<file path="src/rtl/alu_arb_pkg.sv">
// Shared constants for the ALU share arbiter: widths, flag bit
// positions and the func3/func7 encodings used by the shared ALU.
package alu_arb_pkg;

    localparam int XLEN  = 64;
    localparam int NFLAG = 4;

    // Flag vector layout is {overflow, eq, lt, gt}
    localparam int FLAG_GT  = 0;
    localparam int FLAG_LT  = 1;
    localparam int FLAG_EQ  = 2;
    localparam int FLAG_OVF = 3;

    localparam logic [2:0] F3_ADDSUB = 3'b000;
    localparam logic [2:0] F3_SLL    = 3'b001;
    localparam logic [2:0] F3_AND    = 3'b111;
    localparam logic [6:0] F7_SUB    = 7'b0100000;

    function automatic logic [NFLAG-1:0] pack_flags(
        input logic ovf,
        input logic eq,
        input logic lt,
        input logic gt
    );
        logic [NFLAG-1:0] f;
        f           = '0;
        f[FLAG_OVF] = ovf;
        f[FLAG_EQ]  = eq;
        f[FLAG_LT]  = lt;
        f[FLAG_GT]  = gt;
        return f;
    endfunction

endpackage

</file>
<file path="src/rtl/rr_arbiter.sv">
// Combinational round-robin picker: first eligible index at or above ptr,
// wrapping. Ports: elig/ptr in; one-hot grant, binary idx, any out.
module rr_arbiter #(
    parameter int NREQ = 2,
    parameter int IDW  = 1
) (
    input  logic [NREQ-1:0] elig,
    input  logic [IDW-1:0]  ptr,
    output logic [NREQ-1:0] grant,
    output logic [IDW-1:0]  idx,
    output logic            any
);

    always_comb begin
        grant = '0;
        idx   = '0;
        any   = 1'b0;
        for (int k = 0; k < NREQ; k++) begin
            if (!any && elig[(int'(ptr) + k) % NREQ]) begin
                grant[(int'(ptr) + k) % NREQ] = 1'b1;
                idx = IDW'((int'(ptr) + k) % NREQ);
                any = 1'b1;
            end
        end
    end

endmodule

</file>
<file path="src/rtl/alu_share_arbiter.sv">
// Shares one external ALU between NREQ requesters with round-robin issue
// and a registered 1-deep response slot per requester.
// Ports: req_* issue handshake, rsp_* response handshake, alu_* to/from
// the shared ALU, busy when any slot is full or an op issues.
module alu_share_arbiter #(
    parameter int NREQ = 2,
    parameter int XLEN = alu_arb_pkg::XLEN,
    parameter int IDW  = (NREQ > 1) ? $clog2(NREQ) : 1
) (
    input  logic                 clk,
    input  logic                 rst_n,
    input  logic [NREQ-1:0]      req_valid,
    output logic [NREQ-1:0]      req_ready,
    input  logic [NREQ*XLEN-1:0] req_op0,
    input  logic [NREQ*XLEN-1:0] req_op1,
    input  logic [NREQ*3-1:0]    req_func3,
    input  logic [NREQ*7-1:0]    req_func7,
    output logic [NREQ-1:0]      rsp_valid,
    input  logic [NREQ-1:0]      rsp_ready,
    output logic [NREQ*XLEN-1:0] rsp_result,
    output logic [NREQ*4-1:0]    rsp_flags,
    output logic [XLEN-1:0]      alu_op0,
    output logic [XLEN-1:0]      alu_op1,
    output logic [2:0]           alu_func3,
    output logic [6:0]           alu_func7,
    input  logic [XLEN-1:0]      alu_result,
    input  logic                 alu_overflow,
    input  logic                 alu_eq,
    input  logic                 alu_lt,
    input  logic                 alu_gt,
    output logic                 busy
);

    import alu_arb_pkg::*;

    logic [NREQ-1:0]  elig;
    logic [NREQ-1:0]  gnt_raw;
    logic [NREQ-1:0]  gnt;
    logic [IDW-1:0]   gidx;
    logic [IDW-1:0]   rr_ptr;
    logic [IDW-1:0]   ptr_nxt;
    logic             any_raw;
    logic [NFLAG-1:0] alu_flags;

    // A full slot can take a new op only if it is drained this cycle
    assign elig = req_valid & (~rsp_valid | rsp_ready);

    rr_arbiter #(
        .NREQ(NREQ),
        .IDW (IDW)
    ) u_rr (
        .elig (elig),
        .ptr  (rr_ptr),
        .grant(gnt_raw),
        .idx  (gidx),
        .any  (any_raw)
    );

    // Nothing is accepted while reset is asserted
    assign gnt       = rst_n ? gnt_raw : '0;
    assign req_ready = gnt;
    assign busy      = (|rsp_valid) || (|gnt);

    // idx is 0 when nothing is eligible, so the ALU sees requester 0
    assign alu_op0   = req_op0[gidx*XLEN +: XLEN];
    assign alu_op1   = req_op1[gidx*XLEN +: XLEN];
    assign alu_func3 = req_func3[gidx*3 +: 3];
    assign alu_func7 = req_func7[gidx*7 +: 7];
    assign alu_flags = pack_flags(alu_overflow, alu_eq, alu_lt, alu_gt);

    assign ptr_nxt = (int'(gidx) == NREQ - 1) ? '0 : gidx + 1'b1;

    always_ff @(posedge clk) begin
        if (!rst_n) begin
            rr_ptr     <= '0;
            rsp_valid  <= '0;
            rsp_result <= '0;
            rsp_flags  <= '0;
        end else begin
            if (any_raw) begin
                rr_ptr <= ptr_nxt;
            end
            for (int i = 0; i < NREQ; i++) begin
                // A new grant outranks a same-cycle consume
                if (gnt[i]) begin
                    rsp_valid[i]                <= 1'b1;
                    rsp_result[i*XLEN +: XLEN]  <= alu_result;
                    rsp_flags[i*NFLAG +: NFLAG] <= alu_flags;
                end else if (rsp_ready[i]) begin
                    rsp_valid[i] <= 1'b0;
                end
            end
        end
    end

endmodule

</file>
<file path="config.mk">
export PLATFORM = asap7
export DESIGN_NAME = alu_share_arbiter
export DESIGN_NICKNAME = d
export VERILOG_FILES = /design/src/rtl/alu_arb_pkg.sv /design/src/rtl/rr_arbiter.sv /design/src/rtl/alu_share_arbiter.sv
export SDC_FILE = /design/constraint.sdc
export NUM_CORES = 1
export LEC_CHECK = 0
export BUFFER_PORTS_ARGS = -buffer_cell BUFx2_ASAP7_75t_R
export CAP_MARGIN = 40
export CORE_AREA = 1 1 20.7 20.9
export CORNER = TC
export CTS_BUF_LIST = BUFx8_ASAP7_75t_R BUFx16f_ASAP7_75t_R
export DETAILED_ROUTE_END_ITERATION = 10
export DIE_AREA = 0 0 21.7 21.9
export GPL_ROUTABILITY_DRIVEN = 0
export PLACE_DENSITY_LB_ADDON = 0.1
export RECOVER_POWER = 25
export SLEW_MARGIN = 10
export SYNTH_ARGS = -nofsm -noshare
export SYNTH_HDL_FRONTEND = slang
export SYNTH_SLANG_ARGS = --single-unit
export TNS_END_PERCENT = 100
</file>
<file path="constraint.sdc">
# times in ps, capacitances in fF
create_clock -name clk -period 280 [get_ports clk]
set_clock_uncertainty 10 [all_clocks]
set_input_delay 0 -clock clk [delete_from_list [all_inputs] [get_ports clk]]
set_output_delay 0 -clock clk [all_outputs]
set_load 10 [all_outputs]
</file>
==> summary.txt, run 1 <==
Status
  – Status: finished with violations
  – Failing checks: setup timing

Clock tree
  – Root Driver: BUFx8
  – Clock Latency Late Sink: 76 ps
  – Buffer depth of the longest clock path: 2
  – CTS tree: built
  – Htree depth: 4
  – Inserted Clock Buffers: 17
  – Clk slew on worst S/H paths: 12 ps
  – CTS sink cnt: 139

Setup path
  – WS Path Type: flip-flop to output pin
  – Critical-path top delay cell: DFFHQNx2
  – Most used cell along the critical path: BUFx12f
  – Critical Path Source: rr_ptr
  – WP buf/inv: 3
  – Startpoint type of the worst setup path: flip-flop
  – Cells along the critical path: OA211x2 -> BUFx12f -> BUFx12f -> OA21x2 -> AO21x2 -> BUFx6f
  – CP endpoint kind: output pin
  – Worst path top cell family by delay: compound AO/OA/AOI/OAI gates
  – Crit Reg-Reg Startpoint: rr_ptr
  – Critical path peak fanout: 25
  – CP peak stage delay: 58 ps
  – Worst endpoint required time: 270 ps
  – Crit path arrival time: 333 ps

Routing
  – # DRC: 0
  – Total wire length: 5.503 mm
  – Final ANT Viol Nets: 0
  – Iter 0 DRT Violations: 210
  – Detailed Routing Iterations Pass 1: 4
  – Post-DR vias/cell: 6.836
  – Vias: 13919
  – Avg WL per Cell: 2.703 um

Timing
  – Fmax: 2.911 GHz
  – Period utilisation layout: 122.7%
  – Worst-Margin Slew: 171.3 ps
  – Fin. max-slew vios: 0
  – Min Clock Period, post-route: 343.5 ps
  – Unrepaired setup endpoints after global routing: true
  – Hold Vio Cnt, Final: 0
  – Setup ws final: -63.47 ps
  – Setup violators final: 197
  – Relative slew slack: 46.47%

Final layout
  – Final core occ: 53.36%
  – Share of layout cells above drive strength 1: 76.40%
  – Final net count: 2228
  – Finished Layout Cells: 2036
  – Ant. Diodes: 0
  – Register area: 40.55 sq um
  – Multi-input gate area: 63.12 sq um
  – Fill cells: 2141
  – Area growth from synthesis to layout: 71.52%

Yosys
  – Synth Area per Inst: 0.1177 sq um
  – Netlist Area Pre-Place: 120.5 sq um
  – Syn Inst Count: 1024
  – Synth warnings: 1
  – Unique cell type count in the Yosys netlist: 17
  – FF+latch count, synth: 139
  – Seq/Total Area, Yosys: 33.63%
  – Syn nets: 1374

Power and ir drop
  – Switching share of total power: 37.87%
  – Worst ir drop on vdd: 0.005722 V
  – PD cells: 12880 nW/um^2
  – Total chip power: 2.662 mW
  – Sw Pwr: 1.008 mW
  – Clk pwr share: 26.9%
  – Leakage: 213.0 nW
  – Comb power frac: 47.8%
  – Internal power: 1.654 mW
  – Sequential Power Share: 25.3%

Placed design
  – I/O Buffers: 628
  – Placed cell count: 1737
  – Hpwl dp: 4.075 mm

Global route
  – Aggregate global routing overflow: 0
  – Largest net degree at the start of global routing: 143
  – Tot GR Track Use: 13.13%
  – First-pass GRT wire length: 7.705 mm
  – Number of global-route vias before repair: 12823

Min path
  – Hold_sp: alu_result[25]
  – Hold Path Class: input pin to flip-flop

Die
  – Die height: 21.90 um
  – Initial Utilization: 31.11%
  – Core area: 387.4 sq um
  – Num ports: 629
  – # rows: 73
  – Die width: 21.70 um
  – Full die area: 475.2 sq um

Run
  – Max Cap Viol: 0
## placed cells by master, fill, tap and decap left out
cell / count
BUFx2: 722
BUFx6f: 164
INVx1: 144
OA21x2: 139
OA211x2: 138
DFFHQNx1: 138
AO21x2: 118
AO21x1: 91
AND2x2: 71
OR3x1: 67
BUFx3: 27
BUFx12f: 21
BUFx16f: 16
BUFx4f: 13
INVx2: 4
BUFx8: 4
OAI21x1: 3
INVx3: 3
NOR2x1: 2
NOR2x2: 1
AND3x1: 1
INVx5: 1
BUFx10: 1
DFFHQNx2: 1
## metrics by stage
stage	TNS (ps)	hold WS, ps	setup WS [ps]	instance area, sq um
after global routing	-11094	6.863	-73.33	206.7
after global placement	-2.291	25.71	-1.528	166.0
final	-8676	9.095	-63.47	206.7
after detailed placement	-3.255	25.79	-2.293	166.0
after floorplan	0	3.337	12.90	120.5
after CTS	-7917	2.458	-67.44	198.5
## cells in the mapped netlist
cell type  instances  area (sq um)
INVx1            141         6.167
DFFHQNx1         139         40.53
OA21x2           139         14.19
OA211x2          138         16.10
AO21x2           118         12.04
AO21x1            91         7.961
AND2x2            71         6.211
OR3x1             67         5.861
BUFx2             65         4.739
BUFx6f            18         2.624
BUFx3             15         1.312
BUFx4f            13         1.516
OAI21x1            3        0.3499
BUFx12f            2        0.5249
NOR2x1             2        0.1750
AND3x1             1       0.08748
NOR2x2             1        0.1458
## layout make-up
class                      count  share of cell area (%)
clock inverter                11                  0.3244
tap                          146                   2.059
clock buffer                  20                   2.821
timing repair buffer         948                   41.66
inverter                     141                   2.990
sequential                   139                   19.61
multi-input combinational    631                   30.53
## cells by family after synthesis
kind of cell    synth area share (%)
compound gates                 42.01
buf+inv                        14.01
simple gates                   10.35
flops                          33.63
## state kept, by name (all words and copies together), names as in the netlist
name and cells:
rr_ptr 1, rsp_flags 8, rsp_result 128, rsp_valid 2
## worst reg2reg max path, stage delays in order (launching register included)
cell and delay, ps:
DFFHQNx2 58, OA211x2 57, BUFx6f 32, BUFx12f 23, BUFx6f 19, BUFx6f 18
BUFx3 20, BUFx6f 16, OR3x1 27, OA211x2 35
## power by group through the flow
stage                     Sequential (mW)  Combinational [mW]  Clock, mW
after floorplan                     0.688               0.801          0
after detailed placement            0.689                1.06          0
final                               0.674                1.27      0.716
after global routing                0.676                1.30      0.741
after CTS                           0.675                1.20      0.722
after global placement              0.689                1.06          0
## routing by layer
metal / share of wire, % / GRT usage (%) / wire length [um] / up-vias
M7: 0 / 0 / 0 / -
M6: 0 / 0 / 0 / 0
M5: 11 / 8.278 / 588 / 4
M4: 14 / 7.882 / 744 / 418
M3: 43 / 24.08 / 2373 / 1114
M2: 33 / 24.94 / 1796 / 7152
M1: - / - / - / 5231
## what timing repair did
item,4_1_cts,5_1_grt
setup buffers,5,14
setup endpoints to repair,140,248
resized for setup,302,195
hold endpoints to repair,138,0
gates cloned,6,10
hold buffers,235,0
pin swaps,3,44
## path summary, 6_finish.rpt
path | slack [ps] | cells after the start | end
max | -63 | 6 | alu_op0[11]
min | 9 | 6 | rsp_result[89]
max reg2reg | -44 | 9 | rsp_flags[7]
min reg2reg | 66 | 2 | rsp_result[112]
Power figures use the tool's default switching activity.
==> run 2: changes to the inputs <==
--- a/config.mk
+++ b/config.mk
@@ -15,6 +15,7 @@
 export GPL_ROUTABILITY_DRIVEN = 0
 export PLACE_DENSITY_LB_ADDON = 0.1
 export RECOVER_POWER = 25
+export SETUP_SLACK_MARGIN = 5.0
 export SLEW_MARGIN = 10
 export SYNTH_ARGS = -nofsm -noshare
 export SYNTH_HDL_FRONTEND = slang
==> run 2 against run 1 <==
- the flow still finishes with violations (setup timing)
- die area unchanged
- maximum frequency down 0.18%
- worst hold slack worse by 0.46 ps
- final area down 0.23%
- setup slack worse by 0.62 ps
- cell count down 0.34%
- combinational power about the same
- non-clock buffer count down 7
- global-route usage about the same
- via count down 0.34%
- sequential share of layout area about the same
- total power about the same
- critical path type unchanged
==> summary.txt, run 2 (synthesis results as in run 1) <==
Status
  – Failing checks: setup timing
  – Status: finished with violations

Placed design
  – I/O Buffers: 628 (unchanged)
  – Hpwl dp: 4.075 mm (unchanged)
  – Pre-CTS WS: -2.293 ps (unchanged)

Die
  – Die width: 21.70 um (unchanged)
  – Initial Utilization: 31.11% (unchanged)
  – Num ports: 629 (unchanged)
  – Core area: 387.4 sq um (unchanged)
  – Die height: 21.90 um (unchanged)
  – # rows: 73 (unchanged)
  – Full die area: 475.2 sq um (unchanged)

Min path
  – Hold Path Class: input pin to flip-flop
  – Hold Path Depth: 6 (unchanged)

Timing
  – Period utilisation layout: 122.9% (+0.22 points)
  – Hold Vio Cnt, Final: 0 (unchanged)
  – Setup TNS: -8530 ps (+146.0 ps)
  – Setup violators final: 187 (-5.1%)
  – Relative slew slack: 46.88% (+0.41 points)
  – Worst-Margin Slew: 170.0 ps (-1.324 ps)
  – Fin. max-slew vios: 0 (unchanged)
  – Fmax: 2.906 GHz (-0.18%)
  – Min Clock Period, post-route: 344.1 ps (+0.6200 ps)
  – Setup ws final: -64.09 ps (-0.6200 ps)
  – Unrepaired setup endpoints after global routing: true

Clock tree
  – Root Driver: BUFx8
  – Buffer depth of the longest clock path: 2 (unchanged)
  – Clock Latency Late Sink: 76 ps (about the same)
  – Inserted Clock Buffers: 17 (unchanged)
  – CTS tree: built
  – CTS sink cnt: 139 (unchanged)
  – Clk slew on worst S/H paths: 12 ps (about the same)
  – Htree depth: 4 (unchanged)

Global route
  – Tot GR Track Use: 13.10% (-0.022 points)
  – Aggregate global routing overflow: 0 (unchanged)
  – First-pass GRT wire length: 7.691 mm (-0.18%)
  – Largest net degree at the start of global routing: 143 (unchanged)
  – Number of global-route vias before repair: 12779 (-0.34%)

Final layout
  – Share of layout cells above drive strength 1: 76.31% (-0.088 points)
  – Ant. Diodes: 0 (unchanged)
  – Final net count: 2221 (-0.31%)
  – Regs by FF count: rsp_result x128, rsp_flags x8, rsp_valid x2
  – Area growth from synthesis to layout: 71.13%
  – Fill cells: 2126 (-0.70%)
  – Biggest register: rsp_result
  – Most frequent cells in the layout: BUFx2, BUFx6f, INVx1
  – Max reg flops: 128 (unchanged)
  – Commonest non-fill, non-tap cell in the layout: BUFx2

Run
  – Max Cap Viol: 0 (unchanged)

Setup path
  – Worst endpoint required time: 270 ps (about the same)
  – Crit path arrival time: 334 ps (about the same)
  – WS Path Type: flip-flop to output pin
  – Critical path peak fanout: 25 (unchanged)
  – Reg2Reg Depth: 9 (unchanged)
  – CP endpoint kind: output pin
  – Startpoint type of the worst setup path: flip-flop

Power and ir drop
  – PD cells: 12900 nW/um^2 (+0.17%)
  – Total chip power: 2.661 mW (about the same)
  – Worst ir drop on vdd: 0.005739 V (+0.29%)
  – Leakage: 212.4 nW (-0.31%)

Routing
  – Final ANT Viol Nets: 0 (unchanged)
  – Total wire length: 5.493 mm (-0.18%)
  – Detailed Routing Iterations Pass 1: 4 (unchanged)
  – Post-DR vias/cell: 6.837 (about the same)
  – # DRC: 0 (unchanged)
  – Avg WL per Cell: 2.707 um (+0.16%)
  – Iter 0 DRT Violations: 225 (+7.1%)
  – Vias: 13872 (-0.34%)
## run 2: changes by cell type in the layout (fill, tap and decap cells not counted), sizes merged
cell	delta
BUF	-7
## run 2: power by group
part | internal [mW] | switching [mW] | total, mW | leakage [nW]
clock network | 0.448 | 0.268 | 0.717 | 9.75
registers | 0.661 | 0.0138 | 0.674 | 31.4
logic | 0.544 | 0.726 | 1.27 | 171
total | 1.65 | 1.01 | 2.66 | 212
## run 2: final timing paths
| kind | from | to | slack, ps |
|---|---|---|---|
| setup / recovery | rr_ptr | alu_op0[12] | -64 |
| hold reg to reg | rsp_result[112] | rsp_result[112] | 66 |
| setup reg to reg | rr_ptr | rsp_flags[7] | -43 |
| hold / removal | alu_result[26] | rsp_result[90] | 9 |
## run 2: final cells by class
| class | instances | area [sq um] | area share [%] |
|---|---|---|---|
| Clock buffer | 20 | 5.832 | 2.827 |
| Clock inverter | 11 | 0.6707 | 0.3252 |
| Inverter | 141 | 6.182 | 2.997 |
| Multi-Input combinational cell | 631 | 63.12 | 30.60 |
| Sequential cell | 139 | 40.55 | 19.66 |
| Tap cell | 146 | 4.257 | 2.064 |
| Timing Repair Buffer | 941 | 85.66 | 41.53 |
## run 2: per-stage QoR
step                std cells  utilization (%)  cell area [sq um]  hold WS, ps
floorplan                1024                -              120.5        3.337
global placement         1737            42.85              166.0        25.71
detailed placement       1737            42.85              166.0        25.79
CTS                      2007            51.10              198.0        2.458
global route             2029            53.24              206.3        6.863
finish                   2029            53.24              206.3        8.635
## run 2: critical path, stage by stage (launching register included)
cell and delay [ps]:
DFFHQNx2 58, OA211x2 57, BUFx12f 30, BUFx12f 25
OA21x2 28, AO21x2 27, BUFx6f 23
## run 2: repair_timing
item,in CTS,in global routing
setup buffers,5,14
pin swaps,3,44
hold buffers,228,0
setup endpoints to repair,151,255
endpoints found under the hold margin,138,0
gates cloned,6,10
resized for setup,302,197
## run 2: per-layer routing
layer  vias to the layer above  part of all wire [%]  wire length [um]  track usage (%)
M1                        5217                     -                 -                -
M4                         428                    14               755            7.890
M6                           0                     0                 0                0
M7                           -                     0                 0                0
M3                        1153                    43              2366            23.99
M5                           4                    11               588            8.235
M2                        7070                    32              1783            24.95
